==> src/rtl/dqsw_train_pkg.sv <==
// DQSW write-leveling training: shared types.
// State encoding and delay-line direction codes.
package dqsw_train_pkg;

  typedef enum logic [2:0] {
    ST_IDLE   = 3'd0,
    ST_LOAD   = 3'd1,
    ST_SETTLE = 3'd2,
    ST_PULSE  = 3'd3,
    ST_EVAL   = 3'd4,
    ST_STEP   = 3'd5,
    ST_DONE   = 3'd6,
    ST_FAIL   = 3'd7
  } state_t;

  localparam logic DIR_INC = 1'b1;
  localparam logic DIR_DEC = 1'b0;

endpackage

==> src/rtl/dqsw_sample_vote.sv <==
// Per-tap feedback accumulator and majority vote.
// full flags the ack that completes the sample set.
module dqsw_sample_vote
  import dqsw_train_pkg::*;
#(
  parameter int SAMPLES = 4
) (
  input  logic clk,
  input  logic rst_n,
  input  logic clr,
  input  logic ack,
  input  logic fb,
  output logic full,
  output logic vote
);

  localparam int CW = $clog2(SAMPLES) + 1;
  localparam logic [CW-1:0] LAST = CW'(SAMPLES - 1);
  localparam logic [CW:0] SAMP_X = (CW + 1)'(SAMPLES);

  logic [CW-1:0] ones;
  logic [CW-1:0] nsamp;

  // Combinational so the FSM can leave PULSE on the final ack.
  assign full = ack && (nsamp == LAST);
  // Strict majority; a tie votes 0.
  assign vote = ({ones, 1'b0} > SAMP_X);

  // Count acks and the ones among them.
  always_ff @(posedge clk) begin
    if (!rst_n || clr) begin
      ones  <= '0;
      nsamp <= '0;
    end else if (ack) begin
      ones  <= ones + CW'(fb);
      nsamp <= nsamp + CW'(1);
    end
  end

endmodule

==> src/rtl/dqsw_wrlvl_train_ctrl.sv <==
// Write-leveling sweep controller for one DQS lane.
// Steps the IOD delay until DQ feedback turns 0->1.
module dqsw_wrlvl_train_ctrl
  import dqsw_train_pkg::*;
#(
  parameter int MAX_TAPS      = 128,
  parameter int TAP_W         = 8,
  parameter int SETTLE_CYCLES = 8,
  parameter int SAMPLES       = 4
) (
  input  logic             FAB_CLK,
  input  logic             RESET_N,
  input  logic             START,
  output logic             BUSY,
  output logic             DONE,
  output logic             FAIL,
  output logic [TAP_W-1:0] TAP_VALUE,
  output logic             DELAY_LINE_LOAD,
  output logic             DELAY_LINE_MOVE,
  output logic             DELAY_LINE_DIRECTION,
  input  logic             DELAY_LINE_OUT_OF_RANGE,
  output logic             EYE_MONITOR_CLEAR_FLAGS,
  input  logic [1:0]       RX_DATA,
  output logic             PULSE_REQ,
  input  logic             PULSE_ACK
);

  localparam int SW = $clog2(SETTLE_CYCLES + 1);
  localparam logic [SW-1:0] SET_LAST =
    SW'(SETTLE_CYCLES - 1);
  localparam logic [TAP_W-1:0] TAP_LAST =
    TAP_W'(MAX_TAPS - 1);

  state_t state;
  state_t state_nxt;

  logic [TAP_W-1:0] tap;
  logic [TAP_W-1:0] tap_value;
  logic [SW-1:0]    settle_cnt;
  logic             seen_zero;
  logic             gap;
  logic             start_ok;
  logic             ack;
  logic             fb;
  logic             clr;
  logic             full;
  logic             vote;

  assign BUSY = !(state == ST_IDLE ||
                  state == ST_DONE ||
                  state == ST_FAIL);

  assign DONE      = (state == ST_DONE);
  assign FAIL      = (state == ST_FAIL);
  assign TAP_VALUE = tap_value;

  assign DELAY_LINE_LOAD         = (state == ST_LOAD);
  assign EYE_MONITOR_CLEAR_FLAGS = (state == ST_LOAD);
  assign DELAY_LINE_MOVE         = (state == ST_STEP);
  assign DELAY_LINE_DIRECTION    = BUSY ? DIR_INC : DIR_DEC;

  // One idle cycle separates consecutive requests.
  assign PULSE_REQ = (state == ST_PULSE) && !gap;

  assign start_ok = START && !BUSY;
  assign ack      = PULSE_ACK && PULSE_REQ;
  assign fb       = RX_DATA[0] | RX_DATA[1];
  assign clr      = start_ok || (state == ST_STEP);

  dqsw_sample_vote #(
    .SAMPLES (SAMPLES)
  ) u_vote (
    .clk   (FAB_CLK),
    .rst_n (RESET_N),
    .clr   (clr),
    .ack   (ack),
    .fb    (fb),
    .full  (full),
    .vote  (vote)
  );

  // State register.
  always_ff @(posedge FAB_CLK) begin
    if (!RESET_N) state <= ST_IDLE;
    else          state <= state_nxt;
  end

  // Next-state decode.
  always_comb begin
    state_nxt = state;
    unique case (state)
      ST_IDLE, ST_DONE, ST_FAIL:
        if (start_ok) state_nxt = ST_LOAD;
      ST_LOAD:
        state_nxt = ST_SETTLE;
      ST_SETTLE:
        if (DELAY_LINE_OUT_OF_RANGE)
          state_nxt = ST_FAIL;
        else if (settle_cnt == SET_LAST)
          state_nxt = ST_PULSE;
      ST_PULSE:
        if (full) state_nxt = ST_EVAL;
      ST_EVAL:
        if (vote && seen_zero)
          state_nxt = ST_DONE;
        else if (tap == TAP_LAST)
          state_nxt = ST_FAIL;
        else
          state_nxt = ST_STEP;
      ST_STEP:
        state_nxt = ST_SETTLE;
      default:
        state_nxt = ST_IDLE;
    endcase
  end

  // Tap, settle timer, zero history and result.
  always_ff @(posedge FAB_CLK) begin
    if (!RESET_N) begin
      tap        <= '0;
      tap_value  <= '0;
      settle_cnt <= '0;
      seen_zero  <= 1'b0;
      gap        <= 1'b0;
    end else begin
      gap <= ack && !full;
      if (state == ST_SETTLE)
        settle_cnt <= settle_cnt + SW'(1);
      else
        settle_cnt <= '0;
      if (start_ok) begin
        tap       <= '0;
        tap_value <= '0;
        seen_zero <= 1'b0;
      end
      if (state == ST_STEP)
        tap <= tap + TAP_W'(1);
      if (state == ST_EVAL) begin
        if (!vote)
          seen_zero <= 1'b1;
        if (vote && seen_zero)
          tap_value <= tap;
      end
    end
  end

endmodule

==> config.mk <==
export PLATFORM = ihp-sg13g2
export DESIGN_NAME = dqsw_wrlvl_train_ctrl
export DESIGN_NICKNAME = d
export VERILOG_FILES = /design/src/rtl/dqsw_train_pkg.sv /design/src/rtl/dqsw_sample_vote.sv /design/src/rtl/dqsw_wrlvl_train_ctrl.sv
export SDC_FILE = /design/constraint.sdc
export NUM_CORES = 1
export LEC_CHECK = 0
export ABC_CLOCK_PERIOD_IN_PS = 900
export BUFFER_PORTS_ARGS = -buffer_cell sg13g2_buf_2
export CORE_MARGIN = 24
export CORE_UTILIZATION = 24
export DETAILED_ROUTE_END_ITERATION = 12
export GPL_TIMING_DRIVEN = 0
export HOLD_SLACK_MARGIN = 0.03
export SYNTH_ARGS = -nofsm -noshare
export SYNTH_HDL_FRONTEND = slang
export SYNTH_SLANG_ARGS = --single-unit
==> constraint.sdc <==
create_clock -name FAB_CLK -period 0.9 [get_ports FAB_CLK]
set_input_delay 0.045 -clock FAB_CLK [delete_from_list [all_inputs] [get_ports FAB_CLK]]
set_output_delay 0.045 -clock FAB_CLK [all_outputs]
set_load 0.03 [all_outputs]
==> After elaboration in Yosys (flattened, before gate mapping) <==
Index checks and enable logic that the tools add are counted.
{ "word_totals": {"in_bits": 7, "mem_bits_ro": 0, "ram_bits": 0, "register_bits": 31, "elab_cells": 63, "output_inout_bits": 16, "mem_count": 0, "latchBits": 0} }
{ "classes": {"n_mul": 0, "n_shift": 0, "muxes": 16, "n_lt_le_gt_ge": 1, "reduce_logical": 20, "div_mod_pow": 0, "n_addsub": 4, "bitwise_logic": 1, "eq_ne": 13} }
{ "ops": {"columns": ["cell", "n"], "rows": [
  ["8-bit two-way mux", 5],
  ["3-bit one-hot mux with 5 select lines", 1],
  ["3-bit equality test (second input constant)", 4],
  ["3-bit two-way mux", 4],
  ["3-bit by 2-bit equality test with 1-bit output (second input constant)", 3],
  ["8-bit by 1-bit adder with 8-bit output (second input constant)", 1],
  ["8-bit by 7-bit equality test with 1-bit output (second input constant)", 1],
  ["1-bit logical AND", 6],
  ["4-bit by 1-bit adder with 4-bit output (second input constant)", 1],
  ["4-bit by 3-bit equality test with 1-bit output (second input constant)", 1],
  ["4-bit by 3-bit > comparator with 1-bit output (second input constant)", 1],
  ["1-bit zero test", 4],
  ["1-bit logical OR", 4],
  ["1-bit two-way mux", 4],
  ["2-bit two-way mux", 2],
  ["2-bit != test (second input constant)", 2],
  ["3-bit by 1-bit adder with 3-bit output", 1],
  ["3-bit by 1-bit adder with 3-bit output (second input constant)", 1],
  ["3-bit by 1-bit equality test with 1-bit output (second input constant)", 1],
  ["3-bit zero test", 1],
  ["3-bit != test (second input constant)", 1],
  ["3-bit AND reduction", 1],
  ["3-bit OR reduction", 1],
  ["2-bit AND reduction", 1],
  ["3 further kinds", 3]
]} }

==> Logic depth before layout (Yosys ltp) <==
{ "depth": {"word_depth": 7, "mapped_depth": 6, "depth_no_buf": 4} }

==> Cells and area by module <==
A second synthesis with hierarchy kept.
{ "unflattened": {"hier_cells": 189, "hier_area_um2": 3097.1} }
{ "by_module_without_submodules": {"columns": ["module", "instances", "seq_area_each_um2", "cells_per_inst", "area_per_inst_um2"], "rows": [
  ["dqsw_wrlvl_train_ctrl", 1, 1224.7, 162, 2592.7],
  ["dqsw_sample_vote", 1, 293.9, 27, 504.4]
]} }

==> Least setup slack after synthesis <==
No wires, ideal clock.
{ "synth_path": {"path_type": "reg2out", "start": "register state[0]", "end": "output EYE_MONITOR_CLEAR_FLAGS", "stages_incl_launch_ff": 5, "path_buffers": 2, "slack_ns": -0.079, "t_required_ns": 0.855, "arrival_ns": 0.934, "cell_sequence": "dfrbpq_1 > buf_8 > inv_1 > nor3_1 > buf_1"} }
{ "synth_via": {"elab_chain_len": 1} }
{ "synth_lines": {"columns": ["element", "line_no", "source"], "rows": [
  ["from (decl)", "dqsw_wrlvl_train_ctrl.sv:34", "state_t state;"],
  ["from (signal assigned)", "dqsw_wrlvl_train_ctrl.sv:85", "else state <= state_nxt;"],
  ["3-bit by 1-bit equality test with 1-bit output", null, null],
  ["to (decl)", "dqsw_wrlvl_train_ctrl.sv:22", "output logic EYE_MONITOR_CLEAR_FLAGS,"]
]} }
No other way between the ends.

==> Final worst setup path <==
{ "layout_path": {"start": "register state[2]", "end": "register tap_value[3], in the netlist TAP_VALUE[3]"} }
{ "layout_via": {"elab_chain_len": 7, "word_cells_on_any_way": 10, "classes_between": "eq/ne (3); mux (3); reduce/logical (4)"} }
{ "layout_lines": {"columns": ["element", "line_no", "source"], "rows": [
  ["3-bit equality test / 3-bit zero test (equally long branches)", "dqsw_wrlvl_train_ctrl.sv:50, dqsw_wrlvl_train_ctrl.sv:49", null],
  ["1-bit logical OR", "dqsw_wrlvl_train_ctrl.sv:49", "assign BUSY = !(state == ST_IDLE ||"],
  ["1-bit logical OR", "dqsw_wrlvl_train_ctrl.sv:50", "state == ST_DONE ||"],
  ["1-bit logical AND", "dqsw_wrlvl_train_ctrl.sv:65", "assign start_ok = START && !BUSY;"],
  ["8-bit two-way mux", "dqsw_wrlvl_train_ctrl.sv:131", "if (start_ok) begin"],
  ["8-bit two-way mux", "dqsw_wrlvl_train_ctrl.sv:141", "if (vote && seen_zero)"],
  ["8-bit two-way mux *", "dqsw_wrlvl_train_ctrl.sv:138", "if (state == ST_EVAL) begin"],
  ["to (signal assigned)", "dqsw_wrlvl_train_ctrl.sv:142", "tap_value <= tap;"],
  ["to (decl)", "dqsw_wrlvl_train_ctrl.sv:38", "logic [TAP_W-1:0] tap_value;"]
]} }
Every way passes the cells marked *; elsewhere a longest branch is shown, timed or not.
A chain may end at the register's enable or synchronous reset.

==> metrics.cfg <==
[run_status]
status = complete, but fails checks
violations = setup timing

[timing]
fin_crit_ps = 1099
rsz0062_at_grt = yes
layout_setup_ws_ps = -198.8
worstMarginPinSlew_ps = 191.2
timing.max_slew.rel_slack_pct = 92.37
drv_slew = 0
finalCritPeriodShare_pct = 122.1
pins_over_their_fanout_limit = 0
fmax_mhz = 910.1
setup_viol = 37
report.final.hold_viol_count = 0
skew_ps = 4.975
final.setup.tns_ps = -5131

[logic_synthesis]
syn_avg_cell_area_um2 = 15.92
yosysTopAreaCell = sg13g2_dfrbpq_1
synthDominantCellAreaShare_pct = 50.21
synth-seq-area-share_pct = 50.21
synth-warning-count = 1
yosysMostFrequentCell = sg13g2_dfrbpq_1
synth.distinct_cells = 29
ys_dominant_reg_cell = sg13g2_dfrbpq_1
synth_commonest_cells = sg13g2_dfrbpq_1, sg13g2_nor2_1, sg13g2_o21ai_1, sg13g2_inv_1, sg13g2_nand3_1
netlist_top_cells_area = sg13g2_dfrbpq_1, sg13g2_o21ai_1, sg13g2_nor2_1
synthesis.area_mm2 = 0.003025
count_of_state_elements_after_synthesis = 31
postSynthCellCount = 190

[power_and_ir_drop]
p_seq_share_pct = 42.0
power.ir.vdd_worst_uv = 7915
part_of_the_power_in_the_clock_network_pct = 16.0
p_switching_mw = 1.266
switching_share_pct = 25.98
post-layout-total-power_mw = 4.873
leakage_power_summed_over_all_cells_nw = 513.8
combPwrFrac_pct = 42.0
power_per_cell_area_mw_per_mm2 = 1056
power_report.internal_total_mw = 3.606

[detailed_routing]
ant_nets = 0
wire_per_inst_um = 22.78
drt_iter0_drc = 118
avgViaCountPerCell = 5.431
drcViolationCount = 0
drt_pre_antenna_iters = 4
route.vias.total = 1624
totalWireLength_um = 6811

[cells_and_area]
final_layout_size_suffix_gt1_share_pct = 34.11
instances_no_fill = 299
layout.core_utilization_pct = 37.65
num-fill-cells = 765
syn2layout_area_growth_pct = 52.61
num-nets-final = 302
antenna_cells = 0

[floorplanning]
floorplan.rows = 29
start_util_pct = 24.67
pin_count = 23
die_w_um = 160.3
core_region_area_mm2 = 0.01226
floorplan.die_area_mm2 = 0.02568
die_h_um = 160.3
taps = 0

[hold_path]
holdPathStages = 3
hold_path_end = tap[4]
min_path_type = primary input to flop
hold_path_startpoint = RESET_N

[critical_path]
cp_launch_point = state[2]
crit_fanout = 8
critical_path.slowest_cell = sg13g2_dfrbpq_2
r2r-end = TAP_VALUE[3]
worstPathArrival_ps = 1210
path_delay_family = simple AND/OR/NAND/NOR gates
worst-setup-path-type = flop to flop
cp_data_required_time_ps = 1010
crit_path_max_incr_delay_ps = 210
r2r_start = state[2]
setup.worst_path.end_class = flop
cp_num_buf_inv = 3
worst_reg2reg_setup_slack_ps = -200
timing.critical_path.cells = buf_1 -> nand2_2 -> nor4_2 -> buf_4 -> nand3b_1 -> buf_8 -> o21ai_1
ff2ff_path_depth = 7
worst_setup_path_start_kind = flop

[cts]
cts_num_sinks = 31
cts_tree = done
cts.clk_slew.worst_paths_ps = 40
clk-insertion-delay-late_ps = 230
ctsHtreeMaxLevel = 3
cts_buffers = 9
clockBufferDepth = 2
cts.root.buffer_cell = sg13g2_buf_4

[placed_design]
place.gp.congestion = 0.4757
io_buffers = 22
dp_cell_count = 250
post-dp-hpwl_um = 4108

[global_route]
grt_first_pass_wirelength_um = 9943
first_global_vias = 1575
grt_max_degree = 9
globalRoute.totalOverflow = 0
gr-usage-all-layers_pct = 3.467
number_of_antenna_violations_at_the_first_check_in_global_routing = 0

[job]
maxCapViolCount = 0

-- placed cells by master, fill, tap and decap left out, drive strengths merged, types with 4 or more instances in the layout --
cell type,synthesis,routed
buf,12,90
tiehi,1,31
dfrbpq,31,31
o21ai,22,22
nor2,22,22
inv,20,21
nand3,14,14
nand2,12,12
xnor2,9,9
nor3,8,8
a21oi,7,7
nor4,5,5
nand3b,4,4
nand4,4,4
or2,4,4
-- cell families after synthesis --
family | Yosys count | synth area share [%]
buffers and inverters | 32 | 9.238
AO/OA/AOI/OAI | 32 | 10.20
flip-flops | 31 | 50.21
other | 1 | 0.2400
AND/OR/NAND/NOR | 84 | 25.31
XOR/XNOR | 10 | 4.799
-- state kept, by name, summed over array words and instances, names as in the netlist --
signal and count:
TAP_VALUE 8, gap 1, seen_zero 1, settle_cnt 4
state 3, tap 8, u_vote.nsamp 3, u_vote.ones 3
-- worst max path at each step --
stage                              end  slack, ps  cells past startpoint
after global placement    TAP_VALUE[1]       -230                      5
final                     TAP_VALUE[3]       -200                      7
after global routing      TAP_VALUE[1]       -270                      7
after floorplan           TAP_VALUE[0]        -30                      5
after CTS                 TAP_VALUE[1]       -150                      7
after detailed placement        tap[3]       -330                      8
-- metal layers --
metal	up-vias	wire length, um	global-route usage, %
Metal2	740	4235	10.09
Metal5	-	0	0
Metal4	0	236	0
Metal3	41	2339	4.452
Metal1	843	-	-
-- stage by stage --
stage | hold slack (ps) | setup slack (ps) | area (um2)
2_1_floorplan | 205.5 | -31.25 | 3280
3_3_place_gp | 284.0 | -229.4 | 3480
3_5_place_dp | 286.9 | -326.1 | 3538
4_1_cts | 89.14 | -150.4 | 4284
5_1_grt | 122.7 | -273.9 | 4616
6_report | 124.3 | -198.8 | 4616
-- worst min-delay path, stage by stage --
cell and delay [ps]:
sg13g2_buf_2 60, sg13g2_inv_1 150, sg13g2_a21oi_1 60
-- power groups by stage --
stage | logic, mW | clock network [mW] | registers, mW
2_1_floorplan | 0.712 | 0 | 2.05
3_3_place_gp | 0.924 | 0 | 2.07
3_5_place_dp | 0.958 | 0 | 2.07
4_1_cts | 1.53 | 0.799 | 2.04
5_1_grt | 2.15 | 0.872 | 2.05
6_report | 2.05 | 0.779 | 2.05
-- what timing repair did --
item                                    4_1_cts  5_1_grt
gates resized for setup                      57       36
endpoints found under the setup margin       36       39
pin swaps                                    21        9
setup buffers                                23       14
hold buffers                                  0        0
-- layout make-up --
cell class              instances  area (um2)  share of cell area (%)
tie cells                      31       225.0                   4.874
inverters                      20       139.7                   3.027
multi-input cells             126        1363                   29.52
flip-flops and latches         31        1528                   33.10
plain buffers                  12       196.0                   4.245
repair buffers                 64       992.5                   21.50
clock inverters                 1       5.443                  0.1179
clock buffers                  14       166.9                   3.616
No activity file was read; power rests on OpenSTA's default activity.
